**src/rtl/comp_result_tracker.sv**
```systemverilog
// -----------------------------------------------------------------------------
// comp_result_tracker
//
// Purpose:
//   Consumes the one-hot gt/eq/ls result of a magnitude comparator. It counts
//   accepted results per category and in total, tracks runs of consecutive eq
//   results, and reports a lock once a run reaches RUN_LEN. A valid result
//   that is not one-hot sets a sticky error flag.
//
// Configuration macro:
//   COMP_TRACK_SAT_EN  defined   : the statistics counters saturate at all-ones
//                      undefined : the statistics counters wrap modulo 2^CNT_W
//
// Parameters:
//   CNT_W    width of the gt/eq/ls/total counters (>= 2)
//   RUN_LEN  consecutive eq samples needed to enter LOCKED (1..255)
//
// Ports:
//   clk         rising-edge clock
//   rst         asynchronous active-high reset
//   in_valid    gt/eq/ls carry a comparator result this cycle
//   gt, eq, ls  comparator result bits, expected one-hot
//   clr         synchronous clear of statistics, state and error (beats in_valid)
//   gt_cnt      accepted gt samples
//   eq_cnt      accepted eq samples
//   ls_cnt      accepted ls samples
//   total_cnt   accepted samples
//   run_cnt     current consecutive-eq run length, saturates at RUN_LEN
//   state       00 IDLE, 01 TRACK, 10 LOCKED
//   match_lock  high while state is LOCKED
//   onehot_err  sticky: some valid sample was not one-hot
//
// Every output comes straight from a register; a sample taken at a rising
// edge is visible on the outputs right after that edge.
// -----------------------------------------------------------------------------
module comp_result_tracker #(
  parameter int CNT_W   = 8,
  parameter int RUN_LEN = 4
) (
  input  logic             clk,
  input  logic             rst,
  input  logic             in_valid,
  input  logic             gt,
  input  logic             eq,
  input  logic             ls,
  input  logic             clr,
  output logic [CNT_W-1:0] gt_cnt,
  output logic [CNT_W-1:0] eq_cnt,
  output logic [CNT_W-1:0] ls_cnt,
  output logic [CNT_W-1:0] total_cnt,
  output logic [7:0]       run_cnt,
  output logic [1:0]       state,
  output logic             match_lock,
  output logic             onehot_err
);

  typedef enum logic [1:0] {
    ST_IDLE   = 2'b00,
    ST_TRACK  = 2'b01,
    ST_LOCKED = 2'b10
  } state_t;

  localparam logic [7:0]       RUN_MAX = 8'(RUN_LEN);
  localparam logic [CNT_W-1:0] CNT_ONE = CNT_W'(1);

  // Statistics counter step; the overflow policy lives only here.
  function automatic logic [CNT_W-1:0] bump(input logic [CNT_W-1:0] v);
`ifdef COMP_TRACK_SAT_EN
    bump = (&v) ? v : v + CNT_ONE;
`else
    bump = v + CNT_ONE;
`endif
  endfunction

  state_t           state_q, state_d;
  logic [CNT_W-1:0] gt_q, gt_d;
  logic [CNT_W-1:0] eq_q, eq_d;
  logic [CNT_W-1:0] ls_q, ls_d;
  logic [CNT_W-1:0] tot_q, tot_d;
  logic [7:0]       run_q, run_d;
  logic             lock_q, lock_d;
  logic             err_q, err_d;

  logic             is_onehot;
  logic [7:0]       run_inc;

  // Exactly one of three bits set: odd parity rules out 000/011/101/110,
  // the AND term rules out 111.
  assign is_onehot = (gt ^ eq ^ ls) & ~(gt & eq & ls);

  // Next run length for an eq sample, holding at RUN_LEN.
  assign run_inc = (run_q >= RUN_MAX) ? RUN_MAX : run_q + 8'd1;

  // ---------------------------------------------------------------------------
  // Next-state and datapath logic
  // ---------------------------------------------------------------------------
  always_comb begin
    state_d = state_q;
    gt_d    = gt_q;
    eq_d    = eq_q;
    ls_d    = ls_q;
    tot_d   = tot_q;
    run_d   = run_q;
    err_d   = err_q;

    if (clr) begin
      // Clear wins over a coincident sample; that sample is dropped.
      state_d = ST_IDLE;
      gt_d    = '0;
      eq_d    = '0;
      ls_d    = '0;
      tot_d   = '0;
      run_d   = '0;
      err_d   = 1'b0;
    end else if (in_valid) begin
      if (is_onehot) begin
        tot_d = bump(tot_q);
        if (eq) begin
          eq_d  = bump(eq_q);
          run_d = run_inc;
          // Reaching RUN_LEN locks; already-locked runs stay at RUN_LEN and
          // therefore remain locked. With RUN_LEN=1 this goes from IDLE
          // straight to LOCKED.
          state_d = (run_inc == RUN_MAX) ? ST_LOCKED : ST_TRACK;
        end else begin
          if (gt) begin
            gt_d = bump(gt_q);
          end else begin
            ls_d = bump(ls_q);
          end
          run_d   = '0;
          state_d = ST_TRACK;
        end
      end else begin
        // Malformed result: statistics untouched, run broken, error latched.
        run_d   = '0;
        err_d   = 1'b1;
        state_d = ST_TRACK;
      end
    end
  end

  // Lock flag is registered alongside the state so it has no output logic.
  assign lock_d = (state_d == ST_LOCKED);

  // ---------------------------------------------------------------------------
  // State registers
  // ---------------------------------------------------------------------------
  always_ff @(posedge clk or posedge rst) begin
    if (rst) begin
      state_q <= ST_IDLE;
      gt_q    <= '0;
      eq_q    <= '0;
      ls_q    <= '0;
      tot_q   <= '0;
      run_q   <= '0;
      lock_q  <= 1'b0;
      err_q   <= 1'b0;
    end else begin
      state_q <= state_d;
      gt_q    <= gt_d;
      eq_q    <= eq_d;
      ls_q    <= ls_d;
      tot_q   <= tot_d;
      run_q   <= run_d;
      lock_q  <= lock_d;
      err_q   <= err_d;
    end
  end

  assign gt_cnt     = gt_q;
  assign eq_cnt     = eq_q;
  assign ls_cnt     = ls_q;
  assign total_cnt  = tot_q;
  assign run_cnt    = run_q;
  assign state      = state_q;
  assign match_lock = lock_q;
  assign onehot_err = err_q;

endmodule
```
**config.mk**
```make
export PLATFORM = asap7
export DESIGN_NAME = comp_result_tracker
export DESIGN_NICKNAME = d
export VERILOG_FILES = /design/src/rtl/comp_result_tracker.sv
export SDC_FILE = /design/constraint.sdc
export NUM_CORES = 1
export LEC_CHECK = 0
export ABC_AREA = 1
export ABC_CLOCK_PERIOD_IN_PS = 402
export BUFFER_PORTS_ARGS = -buffer_cell BUFx2_ASAP7_75t_R
export CORE_MARGIN = 3
export CORE_UTILIZATION = 30
export CORNER = WC
export DETAILED_ROUTE_END_ITERATION = 12
export PLACE_DENSITY_LB_ADDON = 0.25
export SLEW_MARGIN = 20
export SYNTH_ARGS = -nofsm -noshare
export SYNTH_HDL_FRONTEND = slang
export SYNTH_SLANG_ARGS = --single-unit
```
**constraint.sdc**
```tcl
# times in ps, capacitances in fF
create_clock -name clk -period 402 [get_ports clk]
set_input_delay 0 -clock clk [delete_from_list [all_inputs] [get_ports clk]]
set_output_delay 0 -clock clk [all_outputs]
set_load 10 [all_outputs]
```
Yosys cells after proc, flatten, opt, wreduce, memory -nomap -nowiden
Index checks and enable logic that the tools add are counted.
{ "totals": {"ff_bits": 44, "latchBits": 0, "ram_bits": 0, "romBits": 0, "input_bits": 7, "out_inout_bits": 44, "wordCells": 64, "mem_count": 0} }
{ "classes": {"n_addsub": 5, "multipliers": 0, "div": 0, "n_lt_le_gt_ge": 1, "n_eq_ne": 5, "shift": 0, "muxes": 30, "n_bitwise": 6, "reduce_logical": 9} }
{ "ops": {"columns": ["op", "n"], "rows": [
  ["$mux W8", 22],
  ["$add A8 B1 Y8 const B", 5],
  ["$mux W2", 5],
  ["$eq A8 B3 Y1 const B", 1],
  ["$ge A8 B3 Y1 const B", 1],
  ["$reduce_and A4 Y1", 2],
  ["$reduce_bool A2 Y1", 4],
  ["$ne A2 B1 Y1 const B", 2],
  ["$reduce_and A2 Y1", 2],
  ["$and A1 B1 Y1", 3],
  ["$mux W1", 3],
  ["$reduce_and A3 Y1", 1],
  ["$eq A2 B2 Y1 const B", 1],
  ["$ne A2 B2 Y1 const B", 1],
  ["$xor A1 B1 Y1", 2],
  ["$not A1 Y1", 1]
]} }

Longest topological paths before layout
Gate-level depths: netlist of run 1.
{ "depth": {"depth_word": 9, "ltp_mapped": 9, "depth_no_buf": 8} }

Worst setup path after synthesis of run 1
OpenSTA, ideal clock, no wires.
{ "synth_timing": {"kind": "reg-to-reg", "start": "register eq_q[0], in the netlist eq_cnt[0]", "end": "register eq_q[2], in the netlist eq_cnt[2]", "setup_time_ps": 35.8, "arrival_time_ps": 388.1, "required_ps": 366.2, "setup_slack_ps": -21.9, "path_stages_with_launch": 7, "n_path_buf": 0, "synth_period_minus_slack_ps": 423.9, "path_cell_list": "DFFASRHQNx1 -> INVx1 -> NAND3x1 -> NOR2x1 -> NAND2x1 -> AND2x2 -> OA21x2"} }
{ "synth_between": {"elab_chain_len": 5} }
{ "synth_rtl": {"columns": ["element", "line_no", "rtl"], "rows": [
  ["from (decl)", "77", "logic [CNT_W-1:0] eq_q, eq_d;"],
  ["from (signal assigned)", "162", "eq_q <= eq_d;"],
  ["$add A8 B1 Y8", "71", "bump = v + CNT_ONE;"],
  ["$mux W8", "118", "if (eq) begin"],
  ["$mux W8", "116", "if (is_onehot) begin"],
  ["$mux W8", "115", "end else if (in_valid) begin"],
  ["$mux W8", "106", "if (clr) begin"]
]} }
Every way passes these cells. The select of a mux whose other input is x is not followed.
A chain may end at the register's enable or synchronous reset.

Final worst setup path of run 1
{ "layout_timing": {"start": "register gt_q[0], in the netlist gt_cnt[0]", "end": "register gt_q[5], in the netlist gt_cnt[5]"} }
{ "layout_between": {"elab_chain_len": 6} }
{ "layout_rtl": {"columns": ["element", "line_no", "rtl"], "rows": [
  ["from (decl)", "76", "logic [CNT_W-1:0] gt_q, gt_d;"],
  ["from (signal assigned)", "161", "gt_q <= gt_d;"],
  ["$add A8 B1 Y8", "71", null],
  ["$mux W8", "126", "if (gt) begin"],
  ["$mux W8", "118", null],
  ["$mux W8", "116", null],
  ["$mux W8", "115", null],
  ["$mux W8", "106", null]
]} }
Every way passes these cells. The select of a mux whose other input is x is not followed.

==> results.txt, run 1 <==
status -> complete, no violations
sequential fraction of the synthesis area -> 0.398
Worst-Skew Late Latency -> 83 ps
max_cap viols -> 0
CTS clock-pin slew for the worst setup and hold paths -> 39 ps
peak supply drop -> 2.25 mV
die area -> 293 µm²
crit path DAT -> 423 ps
IO Port Bufs -> 45
CP Launch Type -> flip-flop
# DRC -> 0
Power Internal -> 0.000130 W
crit-path cells -> NOR2x1 > NAND3x1 > NOR2x1 > XOR2x2 > NAND2x1 > OAI21x1
global route overflow -> 0
Routed Antenna Nets -> 0
Tightest Pin Transition -> 152 ps
#FFs+latches synth -> 39
H-tree levels -> 2
GRT busiest layer -> M2
M2 Track Usage GR -> 0.0723
fin. max-slew vios -> 0
worst stage delay on the critical path -> 115 ps
P_leak -> 486 nW
final hold vios -> 0
setup TNS -> 0 ps
crit path max fanout -> 4
Post-CTS Resized -> 0
Setup CP Type -> reg -> reg
Logic pwr share -> 0.417
RePlAce Congestion -> 0.487
sequential power share -> 0.318
critical path's most frequent cell -> NOR2x1
final wirelength -> 805 µm
Clk network pwr share -> 0.264
Vias per Instance -> 5.66
first-pass GRT wire length -> 1260 µm
n_diodes -> 0
Die Span X -> 17.1 µm
CP bufs+invs -> 0
clk buf depth -> 2
period utilization -> 0.931
worst r2r dst -> gt_cnt[5]
fin crit period -> 374 ps
max_slew headroom -> 0.526
GRT M3 Usage -> 0.0616
CP top delay family -> simple AND/OR/NAND/NOR gates
R2R cell count -> 6
vias in the first global route -> 2339
largest net degree at the start of global routing -> 21
Final Power -> 0.000243 W
share of layout cells above drive strength 1 -> 0.324
Hold Crit Class -> in -> reg
Cell Pwr Density -> 5370 nW/µm²
# clock sinks -> 39
Slowest cell on crit path -> DFFASRHQNx1
CTS buffer count -> 5
Starting Density -> 0.311
Worst R2R Start -> gt_cnt[0]
Final setup viols -> 0
die height -> 17.1 µm
P_sw -> 0.000112 W
Cells after Synth -> 280
Sw Share -> 0.463
# IOs -> 51
synthesized cell area -> 37.2 µm²
RSZ-0062 raised after global routing -> false
1st-pass router iterations -> 2
via count -> 2563
syn avg cell area -> 0.133 µm²
highest clock rate -> 2.67 GHz
routing usage on M4 -> 0.0191
core area -> 120 µm²
Area Overhead vs Synth -> 21.6%
CTS tree -> done
CP endpoint kind -> flip-flop
clk_skew -> 5.91 ps
Initial DRC Count -> 55
num rows -> 40
Final #Nets -> 379
HP Start -> ls
drt wl/cell -> 1.78 µm
Hold EP -> run_cnt[1]
Worst Hold Depth -> 4
Netlist cell types -> 25
Root Buffer -> BUFx4
r2r setup slk -> 28 ps
total track usage -> 0.0333
dpl hpwl -> 645 µm
yosys warns -> 1
critical path data required time -> 450 ps
==> registers in the layout, summed over array words and instances (netlist names) <==
name / count
eq_cnt: 8
gt_cnt: 8
ls_cnt: 8
total_cnt: 8
run_cnt: 3
state: 2
match_lock: 1
onehot_err: 1
==> tightest hold or removal path, delay by kind of cell <==
family	cells	cell delay [ps]
AO/OA/AOI/OAI	2	60
AND/OR/NAND/NOR	1	23
buffers and inverters	1	30
==> cell usage in the layout, fill, tap and decap left out <==
cell type    count
AND4x1           1
NOR2x2           2
INVx1           39
AO21x1          12
BUFx3            1
NOR3x1           4
BUFx5            1
NAND3x1          6
AND5x1           2
TIEHIx1         39
AO32x1           2
BUFx10           1
OAI21x1         22
NAND2x1         33
INVx2           13
BUFx4            5
BUFx2           55
XOR2x2          10
BUFx8            1
AND2x2           8
OA21x2          12
NAND2x2         10
NOR2x1          27
AOI21x1          7
TIELOx1          5
OR3x1            4
AND2x4           1
INVx3            1
AND3x1          10
DFFASRHQNx1     39
==> cell usage after synthesis <==
cell type,count,area [µm²]
BUFx2,12,0.875
OR3x1,4,0.350
NOR2x2,2,0.292
BUFx12f,2,0.525
INVx2,8,0.467
NAND3x1,6,0.962
AND2x4,1,0.146
DFFASRHQNx1,39,14.8
TIELOx1,1,0.0437
NAND2x2,10,1.46
OA21x2,12,1.22
AND5x1,2,0.233
AOI21x1,7,0.816
INVx1,44,1.92
AO21x1,12,1.05
AND4x1,1,0.102
AND2x2,8,0.700
NAND2x1,33,2.89
NOR2x1,27,2.36
AND3x1,10,0.875
TIEHIx1,1,0.0437
AO32x1,2,0.233
XOR2x2,10,1.60
NOR3x1,4,0.642
OAI21x1,22,2.57
==> layer usage <==
| layer | routed length, µm | vias up |
|---|---|---|
| M1 | - | 1002 |
| M2 | 323 | 1447 |
| M6 | 0 | 0 |
| M5 | 30 | 0 |
| M7 | 0 | - |
| M3 | 374 | 84 |
| M4 | 77 | 30 |
==> cell families after synthesis <==
family,share of synthesized area
AO/OA/AOI/OAI,0.158
buffers and inverters,0.102
AND/OR/NAND/NOR,0.296
XOR/XNOR,0.0432
flip-flops,0.398
other,0.00235
==> final cells by class <==
cell class                 count  area, µm²
tap                           80       2.33
tie                           44       1.92
sequential                    39       14.8
fill                         655       74.4
inverter                      52       2.46
clock buffer                   7      0.889
multi-input combinational    173       18.5
timing repair buffer          57       4.21
clock inverter                 1     0.0729
==> how the worst max path moves through the flow <==
stage	startpoint	endpoint	slack (ps)	cells after the start
floorplan	gt_cnt[3]	gt_cnt[5]	9	6
global placement	gt	gt_cnt[0]	25	8
detailed placement	gt	gt_cnt[0]	19	8
CTS	gt_cnt[0]	gt_cnt[5]	26	6
global route	gt_cnt[0]	gt_cnt[5]	13	6
finish	gt_cnt[0]	gt_cnt[5]	28	6
==> what timing repair did <==
| action | 4_1_cts | 5_1_grt |
|---|---|---|
| hold endpoints to repair | 29 | 0 |
| hold buffers | 7 | 0 |
| setup buffers | 0 | 0 |
==> through the flow <==
stage | hold slack [ps] | util | area (µm²) | setup slack (ps) | instances
after global placement | 44.5 | 0.366 | 43.7 | 25.1 | 438
after detailed placement | 45.6 | 0.366 | 43.7 | 18.6 | 438
after global routing | 1.48 | 0.378 | 45.2 | 13.2 | 453
final | 3.11 | 0.378 | 45.2 | 27.7 | 453
after floorplan | 28.9 | - | 39.0 | 9.08 | 322
after CTS | 1.66 | 0.378 | 45.2 | 26.2 | 453
==> power groups by stage <==
stage	clock [W]	sequential (W)	combinational, W
global placement	0	0.0000789	0.000102
global route	0.0000687	0.0000781	0.000107
floorplan	0	0.0000779	0.0000874
finish	0.0000642	0.0000772	0.000101
detailed placement	0	0.0000789	0.000102
CTS	0.0000660	0.0000773	0.000103
Power figures use the tool's default switching activity.
==> run 2, diff against run 1 <==
ABC_AREA = unset   (was 1)
SKIP_CTS_REPAIR_TIMING = 1   (was unset)
==> results.txt, run 2 <==
status -> complete, no violations (unchanged)
async set-reset flop share out of synthesis -> 1.00 (unchanged)
share of layout cells above drive strength 1 -> 0.422 (was 0.324)
Setup crit start -> eq_cnt[1] (was gt_cnt[0])
worst r2r dst -> eq_cnt[7] (was gt_cnt[5])
Setup CP Type -> reg -> reg (unchanged)
Die Span X -> 16.2 µm (was 17.1 µm)
commonest cells after routing, fill and taps aside -> 71 x BUFx2, 43 x INVx1, 39 x DFFASRHQNx1, 39 x TIEHIx1, 17 x XNOR2x2 (was 55 x BUFx2, 39 x INVx1, 39 x DFFASRHQNx1, 39 x TIEHIx1, 33 x NAND2x1)
CP top delay family -> simple AND/OR/NAND/NOR gates (unchanged)
Hold Crit Class -> in -> reg (unchanged)
P_sw -> 0.0000502 W (was 0.000112 W)
worst stage delay on the critical path -> 104 ps (was 115 ps)
CP endpoint kind -> flip-flop (unchanged)
CTS clock-pin slew for the worst setup and hold paths -> 62 ps (was 39 ps)
Final #Nets -> 331 (was 379)
Routed Antenna Nets -> 0 (unchanged)
Final Worst Setup Slack -> 8.14 ps (was 27.7 ps)
Netlist cell types -> 30 (was 25)
Power Internal -> 0.0000726 W (was 0.000130 W)
sequential fraction of the synthesis area -> 0.474 (was 0.398)
top-area cell type share of the netlist area -> 0.474 (was 0.398)
Vias per Instance -> 5.48 (was 5.66)
die height -> 16.2 µm (was 17.1 µm)
# clock sinks -> 39 (unchanged)
crit path max fanout -> 5 (was 4)
P_leak -> 457 nW (was 486 nW)
predominant post-synthesis flop cell -> DFFASRHQNx1 (unchanged)
peak supply drop -> 0.941 mV (was 2.25 mV)
Slowest cell on crit path -> DFFASRHQNx1 (unchanged)
num rows -> 36 (was 40)
CP Launch Type -> flip-flop (unchanged)
critical path endpoint -> eq_cnt[7] (was gt_cnt[5])
RePlAce Congestion -> 0.538 (was 0.487)
CTS buffer count -> 5 (unchanged)
vias in the first global route -> 1993 (was 2339)
first-pass GRT wire length -> 1070 µm (was 1260 µm)
yosys warns -> 1 (unchanged)
final hold vios -> 0 (unchanged)
Util after Layout -> 0.401 (was 0.378)
IO Port Bufs -> 45 (unchanged)
Final setup viols -> 0 (unchanged)
R2R cell count -> 4 (was 6)
H-tree levels -> 2 (unchanged)
Cell Pwr Density -> 3110 nW/µm² (was 5370 nW/µm²)
crit path DAT -> 447 ps (was 423 ps)
Logic pwr share -> 0.218 (was 0.417)
1st-pass router iterations -> 4 (was 2)
via count -> 2176 (was 2563)
Area contributors post-synth -> DFFASRHQNx1 47%, XNOR2x2 8.7%, INVx1 6.6% (was DFFASRHQNx1 40%, NAND2x1 7.8%, OAI21x1 6.9%)
commonest non-fill, non-tap cell in the layout -> BUFx2 (unchanged)
top-count cell post-synth -> INVx1 (unchanged)
final wirelength -> 697 µm (was 805 µm)
Tightest Pin Transition -> 164 ps (was 152 ps)
r2r setup slk -> 8 ps (was 28 ps)
total track usage -> 0.0319 (was 0.0333)
Initial DRC Count -> 45 (was 55)
sequential power share -> 0.424 (was 0.318)
Clk network pwr share -> 0.358 (was 0.264)
# DRC -> 0 (unchanged)
#FFs+latches synth -> 39 (unchanged)
stages on the worst setup path -> 4 (was 6)
clk_skew -> 10.6 ps (was 5.91 ps)
clk buf depth -> 2 (unchanged)
most frequent cells after synthesis -> 47 x INVx1, 39 x DFFASRHQNx1, 17 x XNOR2x2 (was 44 x INVx1, 39 x DFFASRHQNx1, 33 x NAND2x1)
drt wl/cell -> 1.76 µm (was 1.78 µm)
synthesized cell area -> 31.2 µm² (was 37.2 µm²)
Cells after Synth -> 223 (was 280)
core area -> 98.7 µm² (was 120 µm²)
Worst R2R Start -> eq_cnt[1] (was gt_cnt[0])
fin crit period -> 394 ps (was 374 ps)
CP bufs+invs -> 0 (unchanged)
die area -> 262 µm² (was 293 µm²)
RSZ-0062 raised after global routing -> true (was false)
n_diodes -> 0 (unchanged)
largest net degree at the start of global routing -> 32 (was 21)
CTS tree -> done (unchanged)
period utilization -> 0.980 (was 0.931)
largest area contributor in the netlist -> DFFASRHQNx1 (unchanged)
global route overflow -> 0 (unchanged)
# IOs -> 51 (unchanged)
syn avg cell area -> 0.140 µm² (was 0.133 µm²)
pre-CTS setup slack -> 17.5 ps (was 18.6 ps)
critical path data required time -> 455 ps (was 450 ps)
highest clock rate -> 2.54 GHz (was 2.67 GHz)
Sw Share -> 0.407 (was 0.463)
max_cap viols -> 0 (unchanged)
final non-filler cell area -> 39.6 µm² (was 45.2 µm²)
Area Overhead vs Synth -> 26.9% (was 21.6%)
Cell Area, Placed -> 38.3 µm² (was 43.7 µm²)
crit-path cells -> OR5x2 > OR5x1 > OAI21x1 > AND3x2 (was NOR2x1 > NAND3x1 > NOR2x1 > XOR2x2 > NAND2x1 > OAI21x1)
Root Buffer -> BUFx2 (was BUFx4)
fin. max-slew vios -> 0 (unchanged)
Hold Slack -> 2.09 ps (was 3.11 ps)
Starting Density -> 0.316 (was 0.311)
Worst-Skew Late Latency -> 83 ps (about the same)
max_slew headroom -> 0.487 (was 0.526)
dpl hpwl -> 550 µm (was 645 µm)
run 2: cell type report:
cell class | count | area [µm²]
timing repair buffer | 66 | 4.83
clock inverter | 2 | 0.146
inverter | 47 | 2.11
sequential | 39 | 14.8
tap | 72 | 2.10
fill | 518 | 59.1
tie | 44 | 1.92
multi-input combinational | 121 | 13.3
clock buffer | 6 | 0.437
run 2: power groups by stage:
stage	clock network, W	registers (W)	logic, W
2_1_floorplan	0	0.0000541	0.0000213
3_3_place_gp	0	0.0000540	0.0000257
3_5_place_dp	0	0.0000541	0.0000258
4_1_cts	0.0000452	0.0000523	0.0000258
5_1_grt	0.0000481	0.0000524	0.0000286
6_report	0.0000441	0.0000523	0.0000269
run 2: per-layer routing:
layer,routed length (µm),global-route usage,up-vias
M7,0,0,-
M4,78,0.0205,32
M5,48,0.0146,0
M3,309,0.0583,107
M6,0,0,0
M2,261,0.0639,1181
M1,-,-,856
run 2: worst min path at each step:
stage | startpoint | end | slack (ps) | cells past startpoint
finish | ls | run_cnt[1] | 2 | 5
global route | ls | run_cnt[1] | 2 | 5
CTS | clr | eq_cnt[3] | -65 | 2
detailed placement | clr | eq_cnt[3] | 37 | 2
global placement | clr | onehot_err | 36 | 2
floorplan | in_valid | onehot_err | 32 | 3
run 2: logic make-up after synthesis:
group | after synthesis | share of synthesized area
AND/OR/NAND/NOR | 66 | 0.198
buffers and inverters | 61 | 0.0986
flip-flops | 39 | 0.474
AO/OA/AOI/OAI | 36 | 0.129
XOR/XNOR | 19 | 0.0981
other | 2 | 0.00280
run 2: stage by stage:
| stage | power (W) | TNS, ps | instances |
|---|---|---|---|
| after global routing | 0.000129 | -1.96 | 397 |
| after floorplan | 0.0000754 | -5.85 | 265 |
| after global placement | 0.0000797 | 0 | 380 |
| after CTS | 0.000123 | 0 | 388 |
| final | 0.000123 | 0 | 397 |
| after detailed placement | 0.0000798 | 0 | 380 |
run 2: worst min-delay path, delay by kind of cell:
| kind | cells | cell delay (ps) |
|---|---|---|
| AOI/OAI and AO/OA | 1 | 32 |
| buffers and inverters | 2 | 31 |
| and+or+nand+nor | 2 | 50 |
